[config.mk]
export PLATFORM = asap7
export DESIGN_NAME = alu_nb_seq
export DESIGN_NICKNAME = d
export VERILOG_FILES = /design/src/rtl/alu_nb_seq.sv
export SDC_FILE = /design/constraint.sdc
export NUM_CORES = 1
export LEC_CHECK = 0
export BUFFER_PORTS_ARGS = -buffer_cell BUFx2_ASAP7_75t_R
export CORE_MARGIN = 1
export CORE_UTILIZATION = 45
export CORNER = TC
export CTS_CLUSTER_SIZE = 14
export DETAILED_ROUTE_END_ITERATION = 6
export PLACE_DENSITY = 0.68
export SLEW_MARGIN = 20
export SYNTH_ARGS = -nofsm -noshare
export SYNTH_HDL_FRONTEND = slang
export SYNTH_SLANG_ARGS = --single-unit
[constraint.sdc]
# times in ps, capacitances in fF
create_clock -name clk -period 415 [get_ports clk]
set_input_delay 0 -clock clk [delete_from_list [all_inputs] [get_ports clk]]
set_output_delay 0 -clock clk [all_outputs]
set_load 0.5 [all_outputs]
[src/rtl/alu_nb_seq.sv]
// N-bit registered ALU: logic/compare/shift ops in 1 cycle, unsigned shift-add MUL in WIDTH+1 cycles.
// Valid/ready on both sides; a held result blocks new input until consumed (in_ready follows out_ready).
module alu_nb_seq #(
    parameter int WIDTH = 4
) (
    input  logic             clk,
    input  logic             rst_n,
    input  logic             in_valid,
    output logic             in_ready,
    input  logic [1:0]       M,
    input  logic [1:0]       C,
    input  logic [WIDTH-1:0] A,
    input  logic [WIDTH-1:0] B,
    input  logic             Cin,
    output logic             out_valid,
    input  logic             out_ready,
    output logic [WIDTH-1:0] F,
    output logic [WIDTH-1:0] F_hi,
    output logic             Cout,
    output logic             zero
);

    localparam int CW = $clog2(WIDTH + 1);

    typedef enum logic [1:0] {IDLE, BUSY, HOLD} state_t;

    typedef struct packed {
        logic [WIDTH-1:0] lo;
        logic [WIDTH-1:0] hi;
        logic             cout;
    } res_t;

    state_t             state, state_nxt;
    res_t               res;
    logic [WIDTH:0]     sum;
    logic [2*WIDTH-1:0] mcand;
    logic [2*WIDTH-1:0] prod;
    logic [WIDTH-1:0]   mplier;
    logic [CW-1:0]      cnt;
    logic               accept;
    logic               is_mul;

    assign is_mul    = (M == 2'b10) && (C == 2'b10);
    assign out_valid = (state == HOLD);
    assign accept    = in_valid && in_ready;

    // Depends only on state, out_ready and reset; never on in_valid.
    always_comb begin
        in_ready = 1'b0;
        if (rst_n) begin
            case (state)
                IDLE:    in_ready = 1'b1;
                HOLD:    in_ready = out_ready;
                default: in_ready = 1'b0;
            endcase
        end
    end

    always_comb begin
        sum = '0;
        case (C)
            2'b00:   sum = {1'b0, A} + {1'b0, B} + {{WIDTH{1'b0}}, Cin};
            2'b01:   sum = {1'b0, A} + {1'b0, ~B} + {{WIDTH{1'b0}}, 1'b1};
            2'b10:   sum = {1'b0, A} + {{WIDTH{1'b0}}, 1'b1};
            default: sum = '0;
        endcase
    end

    // Single-cycle result; MUL is handled by the sequential multiplier below.
    always_comb begin
        res = '0;
        case (M)
            2'b00: begin
                case (C)
                    2'b00:   res.lo = A & B;
                    2'b01:   res.lo = A | B;
                    2'b10:   res.lo = A ^ B;
                    default: res.lo = ~A;
                endcase
            end
            2'b01: begin
                res.lo[2] = (A > B);
                res.lo[1] = (A == B);
                res.lo[0] = (A < B);
            end
            2'b10: begin
                case (C)
                    2'b00: begin
                        res.lo   = {A[WIDTH-2:0], 1'b0};
                        res.cout = A[WIDTH-1];
                    end
                    2'b01: begin
                        res.lo   = {1'b0, A[WIDTH-1:1]};
                        res.cout = A[0];
                    end
                    default: res.lo = A;
                endcase
            end
            default: begin
                case (C)
                    2'b11: begin
                        res.lo   = A - {{(WIDTH-1){1'b0}}, 1'b1};
                        res.cout = |A;
                    end
                    default: begin
                        res.lo   = sum[WIDTH-1:0];
                        res.cout = sum[WIDTH];
                    end
                endcase
            end
        endcase
    end

    always_comb begin
        state_nxt = state;
        case (state)
            IDLE: begin
                if (accept) state_nxt = is_mul ? BUSY : HOLD;
            end
            BUSY: begin
                if (cnt == '0) state_nxt = HOLD;
            end
            HOLD: begin
                if (accept)         state_nxt = is_mul ? BUSY : HOLD;
                else if (out_ready) state_nxt = IDLE;
            end
            default: state_nxt = IDLE;
        endcase
    end

    always_ff @(posedge clk) begin
        if (!rst_n) begin
            state  <= IDLE;
            F      <= '0;
            F_hi   <= '0;
            Cout   <= 1'b0;
            zero   <= 1'b0;
            cnt    <= '0;
            mcand  <= '0;
            mplier <= '0;
            prod   <= '0;
        end else begin
            state <= state_nxt;
            if (accept) begin
                if (is_mul) begin
                    mcand  <= {{WIDTH{1'b0}}, A};
                    mplier <= B;
                    prod   <= '0;
                    cnt    <= CW'(WIDTH);
                end else begin
                    F    <= res.lo;
                    F_hi <= res.hi;
                    Cout <= res.cout;
                    zero <= (res.lo == '0) && (res.hi == '0);
                end
            end else if (state == BUSY) begin
                if (cnt != '0) begin
                    prod   <= prod + (mplier[0] ? mcand : '0);
                    mcand  <= mcand << 1;
                    mplier <= mplier >> 1;
                    cnt    <= cnt - CW'(1);
                end else begin
                    // Product is complete; publish it on the extra cycle after the last step.
                    F    <= prod[WIDTH-1:0];
                    F_hi <= prod[2*WIDTH-1:WIDTH];
                    Cout <= 1'b0;
                    zero <= (prod == '0);
                end
            end
        end
    end

endmodule

[asap7_excerpts/config.mk]
# Some lines of asap7/config.mk
# The design's config.mk overrides what is set with ?=.
export DONT_USE_CELLS          = *x1p*_ASAP7* *xp*_ASAP7*
export DONT_USE_CELLS          += SDF* ICG*
export PLACE_DENSITY ?= 0.60
export MIN_ROUTING_LAYER       ?= M2
export MIN_CLK_ROUTING_LAYER   ?= M4
export MAX_ROUTING_LAYER       ?= M7
[asap7_excerpts/tech.lef]
# Some lines of asap7/lef/asap7_tech_1x_201209.lef
LAYER M2
  TYPE ROUTING ;
  DIRECTION HORIZONTAL ;
  WIDTH 0.018 ;
  PITCH 0.045 0.036 ;
END M2
LAYER M3
  TYPE ROUTING ;
  DIRECTION VERTICAL ;
  PITCH 0.036 ;
  WIDTH 0.018 ;
END M3
LAYER M4
  TYPE ROUTING ;
  DIRECTION HORIZONTAL ;
  PITCH 0.048 ;
  WIDTH 0.024 ;
END M4
LAYER M5
  TYPE ROUTING ;
  DIRECTION VERTICAL ;
  PITCH 0.048 ;
  WIDTH 0.024 ;
END M5
LAYER M6
  TYPE ROUTING ;
  DIRECTION HORIZONTAL ;
  PITCH 0.064 ;
  WIDTH 0.032 ;
END M6
LAYER M7
  TYPE ROUTING ;
  DIRECTION VERTICAL ;
  PITCH 0.064 ;
  WIDTH 0.032 ;
  TYPE ROUTING ;
  DIRECTION VERTICAL ;
END M7
# Some lines of asap7/lef/asap7sc7p5t_28_R_1x_220121a.lef
SITE asap7sc7p5t
  CLASS CORE ;
  SIZE 0.054 BY 0.270 ;
END asap7sc7p5t
[asap7_excerpts/setRC.tcl]
# Some lines of asap7/setRC.tcl
# kohm/um and fF/um, for estimates until the routed wires are extracted.
set_layer_rc -layer M2 -resistance 4.62311E-02 -capacitance 1.84542E-01
set_layer_rc -layer M3 -resistance 3.63251E-02 -capacitance 1.53955E-01
set_layer_rc -layer M4 -resistance 2.03083E-02 -capacitance 1.89434E-01
set_layer_rc -layer M5 -resistance 1.93005E-02 -capacitance 1.71593E-01
set_layer_rc -layer M6 -resistance 1.18619E-02 -capacitance 1.76146E-01
set_layer_rc -layer M7 -resistance 1.25311E-02 -capacitance 1.47030E-01
set_wire_rc -signal -resistance 3.23151E-02 -capacitance 1.73323E-01
set_wire_rc -clock -resistance 5.13971E-02 -capacitance 1.44549E-01
[asap7_excerpts/cells.lib]
/* Parts of the Liberty data used for synthesis and timing (excerpt, values as in the source).
   Cells: for some kinds of gate, the type with the most instances after synthesis. Some cells of
   the worst setup path after layout are included. Some of that path's arcs have their delay table,
   in full. Of an arc's conditions, only those that set its delay on the path are kept. Units and
   nominal conditions, the same in each file, are given once. Everything else is left out. */
/* asap7/lib/NLDM/asap7sc7p5t_INVBUF_RVT_TT_nldm_220122.lib.gz */
library (asap7sc7p5t_INVBUF_RVT_TT_nldm_211120) {
  delay_model : table_lookup;
  capacitive_load_unit (1,ff);
  leakage_power_unit : "1pW";
  time_unit : "1ps";
  voltage_unit : "1V";
  input_threshold_pct_fall : 50;
  input_threshold_pct_rise : 50;
  nom_temperature : 25;
  nom_voltage : 0.7;
  output_threshold_pct_fall : 50;
  output_threshold_pct_rise : 50;
  slew_lower_threshold_pct_fall : 10;
  slew_lower_threshold_pct_rise : 10;
  slew_upper_threshold_pct_fall : 90;
  slew_upper_threshold_pct_rise : 90;
  operating_conditions (PVT_0P7V_25C) {
    process : 1;
    temperature : 25;
    voltage : 0.7;
  }
  cell (INVx1_ASAP7_75t_R) {
    area : 0.04374;
    leakage_power () {
      value : 51.1588;
    }
    pin (Y) {
      direction : output;
      function : "!A";
      max_capacitance : 46.08;
    }
    pin (A) {
      direction : input;
      capacitance : 0.619928;
    }
  }
}
/* asap7/lib/NLDM/asap7sc7p5t_SEQ_RVT_TT_nldm_220123.lib */
library (asap7sc7p5t_SEQ_RVT_TT_nldm_220123) {
  cell (DFFHQNx1_ASAP7_75t_R) {
    area : 0.2916;
    leakage_power () {
      value : 229.737;
    }
    pin (QN) {
      direction : output;
      function : "IQN";
      max_capacitance : 46.08;
    }
    pin (CLK) {
      direction : input;
      capacitance : 0.474736;
    }
    pin (D) {
      direction : input;
      capacitance : 0.558822;
    }
    ff (IQN,IQNN) {
      clocked_on : "CLK";
      next_state : "!D";
    }
  }
}
/* asap7/lib/NLDM/asap7sc7p5t_SIMPLE_RVT_TT_nldm_211120.lib.gz */
library (asap7sc7p5t_SIMPLE_RVT_TT_nldm_211120) {
  lu_table_template (delay_template_7x7_x1) {
    variable_1 : input_net_transition;
    variable_2 : total_output_net_capacitance;
  }
  cell (AND2x2_ASAP7_75t_R) {
    area : 0.08748;
    leakage_power () {
      value : 149.786;
    }
    pin (Y) {
      direction : output;
      function : "(A * B)";
      max_capacitance : 92.16;
    }
    pin (A) {
      direction : input;
      capacitance : 0.483326;
    }
    pin (B) {
      direction : input;
      capacitance : 0.526322;
    }
  }
  cell (OR3x1_ASAP7_75t_R) {
    area : 0.08748;
    pin (Y) {
      direction : output;
      function : "(A) + (B) + (C)";
      max_capacitance : 46.08;
      timing () {
        related_pin : "C";
        timing_sense : positive_unate;
        timing_type : combinational;
        cell_fall (delay_template_7x7_x1) {
          index_1 ("5, 10, 20, 40, 80, 160, 320");
          index_2 ("0.72, 1.44, 2.88, 5.76, 11.52, 23.04, 46.08");
          values ( \
            "27.9606, 31.5357, 37.4773, 47.77, 66.8839, 104.335, 178.991", \
            "29.074, 32.6708, 38.621, 48.8835, 68.0187, 105.477, 180.134", \
            "31.1625, 34.7543, 40.6799, 50.9759, 70.111, 107.56, 182.219", \
            "34.8504, 38.4776, 44.4442, 54.7112, 73.8859, 111.315, 185.969", \
            "40.131, 43.9123, 50.0861, 60.5315, 79.814, 117.305, 191.944", \
            "47.9471, 51.9898, 58.5046, 69.3361, 88.8213, 126.511, 201.259", \
            "60.1479, 64.6324, 71.6151, 82.9485, 102.859, 140.383, 215.225" \
          );
        }
      }
    }
    pin (A) {
      direction : input;
      capacitance : 0.591509;
    }
    pin (B) {
      direction : input;
      capacitance : 0.553062;
    }
    pin (C) {
      direction : input;
      capacitance : 0.553348;
    }
  }
  cell (XNOR2x2_ASAP7_75t_R) {
    area : 0.16038;
    pin (Y) {
      direction : output;
      function : "(A * B) + (!A * !B)";
      max_capacitance : 92.16;
      timing () {
        related_pin : "A";
        timing_sense : negative_unate;
        timing_type : combinational;
        when : "!B";
        cell_fall (delay_template_7x7_x1) {
          index_1 ("5, 10, 20, 40, 80, 160, 320");
          index_2 ("1.44, 2.88, 5.76, 11.52, 23.04, 46.08, 92.16");
          values ( \
            "33.7579, 37.3899, 43.3129, 53.5728, 72.7378, 110.312, 185.249", \
            "35.4331, 39.0641, 44.9863, 55.2455, 74.4097, 111.992, 186.924", \
            "38.5392, 42.1549, 48.0828, 58.3498, 77.499, 115.112, 190.009", \
            "43.2003, 46.8208, 52.7563, 63.0091, 82.1655, 119.729, 194.633", \
            "49.7252, 53.332, 59.2533, 69.5114, 88.6644, 126.248, 201.152", \
            "58.8622, 62.4794, 68.371, 78.6378, 97.7908, 135.354, 210.265", \
            "71.2935, 74.9309, 80.8722, 91.1712, 110.349, 147.915, 223.079" \
          );
        }
      }
    }
    pin (A) {
      direction : input;
      capacitance : 0.972655;
    }
    pin (B) {
      direction : input;
      capacitance : 0.940348;
    }
  }
}
# == Cells and area after synthesis, for the excerpt's cell types ==
# synth_cell_usage
lib_cell,count,total_area_um2
INVx1,36,1.575
DFFHQNx1,35,10.206
AND2x2,34,2.974
XNOR2x2,11,1.764
OR3x1,10,0.875
other types (34),224,25.340
total,350,42.734

# == Worst setup path after layout, arc by arc ==
# Loads are pin plus wire capacitance. Wire resistance can move a delay away from a plain table lookup.
# layout_launch
path_type,register to register
launch_clk_at_ps,54.1
# layout_arcs
lib_cell,arc,edge_in_out,input_wire_delay_ps,in_slew_ps,fanout,load_fF,cell_delay_ps
DFFHQNx1,CLK to QN,rise to fall,0.0,37.6,4,3.04,69.5
OR3x1,C to Y,fall to fall,0.2,36.4,1,0.65,33.8
INVx1,A to Y,fall to rise,0.0,11.6,1,1.53,12.5
FAx1,CI to CON,rise to fall,0.1,16.8,2,2.07,25.8
MAJx2,B to Y,fall to fall,0.2,40.0,1,1.05,38.2
MAJx2,C to Y,fall to fall,0.1,11.4,1,0.66,27.2
INVx1,A to Y,fall to rise,0.0,10.7,1,1.52,12.1
FAx1,CI to CON,rise to fall,0.1,16.6,1,0.65,17.4
INVx1,A to Y,fall to rise,0.0,24.6,2,2.79,22.3
MAJx2,B to Y,rise to rise,0.1,30.0,1,1.09,31.0
MAJx2,C to Y,rise to rise,0.1,11.7,1,1.04,23.7
XNOR2x2,A to Y,rise to fall,0.1,11.1,1,0.42,33.2
AO22x1,B1 to Y,fall to fall,0.0,8.5,1,0.54,24.9
AND2x2,B to Y,fall to fall,0.0,10.5,1,0.58,19.0
# layout_path_end
arrival_ps,446.2
required_ps,468.2
setup_slack_ps,22.0

==> impl_metrics.tcl <==
set metrics [dict create \
    htreeDepth 2 \
    drt_iter0_drc 79 \
    hold_violations 4 \
    die_w_um 11.7 \
    syn-num-nets 375 \
    critical_path_class "reg -> reg" \
    highest-signal-layer "M5" \
    start_util_pct 46.8 \
    grt_pass1_vias 2818 \
    post_cts.repair.setup_buffers 0 \
    synth_commonest_cells "36 x INVx1, 35 x DFFHQNx1, 34 x AND2x2, 24 x OA21x2, 19 x AO21x1" \
    cts_hold_buf 3 \
    synth_most_common_cell "INVx1" \
    yosys.area.top_type "DFFHQNx1" \
    wl_per_cell_um 1.89 \
    die_h_um 11.7 \
    dieArea_um2 138 \
    cts_buffers 5 \
    syn_area_per_cell_um2 0.122 \
    io_pins 29 \
    ctsLongestPathBuffers 2 \
    n_fill_cell 504 \
    coreArea_um2 91.3 \
    p_total_mw 0.224 \
    hp-class "in -> reg" \
    crit_top_cell "MAJx2" \
    ys_types 39 \
    drc_errors 0 \
    cts_tree "done" \
    slowest_stage "DFFHQNx1" \
    grt_pass1_wl_um 1340 \
    n_antenna_cell 0 \
    skew_ps 4.89 \
    grtUsageTotal_pct 7.35 \
    async_reset_ff_share_pct 0 \
    syn_inst 350 \
    drtPass1Iterations 3 \
    rows 35 \
    hpwl_um 607 \
    crit_arrival_ps 446 \
    synthTopCellsByArea "DFFHQNx1 24%, AND2x2 7.0%, OA21x2 5.7%" \
    port_buffers 28 \
    worst_pin_slew_ps 107 \
    status "complete, but fails checks" \
    cp_num_buf_inv 3 \
    ys_warn_count 1 \
    path_max_fanout 4 \
    synth_area_um2 42.7 \
    globalRouteOverflowTotal 0 \
    fin_util_pct 50.1 \
    crit_chain "OR3x1 > INVx1 > FAx1 > MAJx2 > MAJx2 > INVx1 > FAx1 > INVx1 > MAJx2 > MAJx2 > XNOR2x2 > AO22x1 > AND2x2" \
    synth-seq-cells 35 \
    ys.flop_type "DFFHQNx1" \
    finalSetupViolCount 0 \
    clock_latency_ps 54 \
    drive_above_1_share_pct 46.7 \
    ys_seq_area_share_pct 23.9 \
    pre_cts_slack_ps 26.2 \
    avgViaCountPerCell 7.28 \
    final_area_um2 45.8 \
    whs_ps -0.812 \
    grt_setup_unrepaired "no" \
    path_clk_slew_ps 38 \
    start_kind "register" \
    fin_ws_ps 22.0 \
    syn_to_final_growth_pct 7.16 \
    period_share_pct 94.7 \
    p_leak_nw 40.8 \
    vias 3174 \
    routed_wl_um 822 \
    crit_family "adder cells" \
    wl_m2_um 339 \
    cap_violations 0 \
    route.m3.wl_um 388 \
    dpl_cell_area_um2 44.8 \
    end_kind "register" \
    antenna_left 0 \
    fin_nets 390 \
    p_per_area_nw_per_um2 4890 \
    wl_m4_um 75 \
    max_slew_margin_pct 66.4 \
    violations "hold timing" \
    clock-root-buffer "BUFx2" \
    cp_data_required_time_ps 468 \
    grt_max_degree 30 \
    gp_congestion 0.562 \
    min_period_ps 393 \
    synth_top_area_share_pct 23.9 \
    ir_drop_mv 2.01 \
    cpPeakStageDelay_ps 70 \
    clock.fmax_mhz 2540 \
    slew_viol_final 0 \
    cts_resized 0 \
    finalSetupTns_ps 0 \
    clock_sinks 35 \
]
## routing by layer
metal,vias to the layer above,GRT usage [%]
M1,1225,-
M2,1752,18.1
M3,179,14.4
M4,18,1.43
M5,0,1.82
M6,0,0
M7,-,0
## power by group
group          switching [mW]  internal [mW]  total (mW)
Clock                  0.0374         0.0249      0.0623
Sequential           0.000987          0.101       0.102
Combinational          0.0315         0.0282      0.0597
## final cells by class
class | instances | area [um2] | share of cell area, %
clock buffers | 6 | 0.569 | 1.24
clock inverters | 2 | 0.175 | 0.382
well taps | 70 | 2.04 | 4.46
repair buffers | 35 | 2.61 | 5.70
inverters | 39 | 1.75 | 3.82
flip-flops and latches | 35 | 10.2 | 22.3
multi-input cells | 249 | 28.4 | 62.1
## path summary, 6_finish.rpt
path | start | endpoint | slack (ps) | cells after the start
hold reg to reg | mplier[1]$_SDFFE_PN0P_ | mplier[1]$_SDFFE_PN0P_ | 57 | 1
setup / recovery | mplier[0]$_SDFFE_PN0P_ | prod[7]$_SDFFE_PN0P_ | 22 | 13
setup reg to reg | mplier[0]$_SDFFE_PN0P_ | prod[7]$_SDFFE_PN0P_ | 22 | 13
hold / removal | rst_n | F[0]$_SDFFE_PN0P_ | -0.8 | 2
## kinds of logic (layout without fill, tap and decap cells)
family | Yosys count | in the layout | synth area share, %
and+or+nand+nor | 111 | 111 | 24.0
AOI/OAI and AO/OA | 104 | 104 | 29.9
buffers and inverters | 66 | 82 | 9.55
DFF | 35 | 35 | 23.9
adders and majority gates | 20 | 20 | 7.51
xor gates and xnor gates | 14 | 14 | 5.25
## flip-flops by register name (all words and copies together), names as in the netlist
signal  cells
Cout        1
F           4
F_hi        4
cnt         3
mcand       8
mplier      4
prod        8
state       2
zero        1
## layout by cell type (no fill, tap or decap), types with 3 or more instances in the layout
cell / instances
AND2x2: 34
AND3x1: 10
AND4x1: 6
AO21x1: 19
AO31x2: 3
AO32x1: 5
AOI211x1: 7
AOI21x1: 4
BUFx2: 36
BUFx3: 4
DFFHQNx1: 35
FAx1: 8
INVx1: 36
INVx2: 3
MAJx2: 12
NAND2x1: 14
NAND2x2: 3
NOR2x1: 17
OA211x2: 17
OA21x2: 24
OAI21x1: 4
OAI22x1: 10
OR2x2: 10
OR3x1: 10
OR4x1: 3
XNOR2x2: 11
XOR2x2: 3
## through the flow
| step | hold WS (ps) | cells |
|---|---|---|
| detailed placement | 37.9 | 425 |
| finish | -0.812 | 436 |
| CTS | 0.893 | 436 |
| global route | 1.31 | 436 |
| global placement | 37.9 | 425 |
| floorplan | 19.3 | 350 |
(Power assumes the default switching activity.)
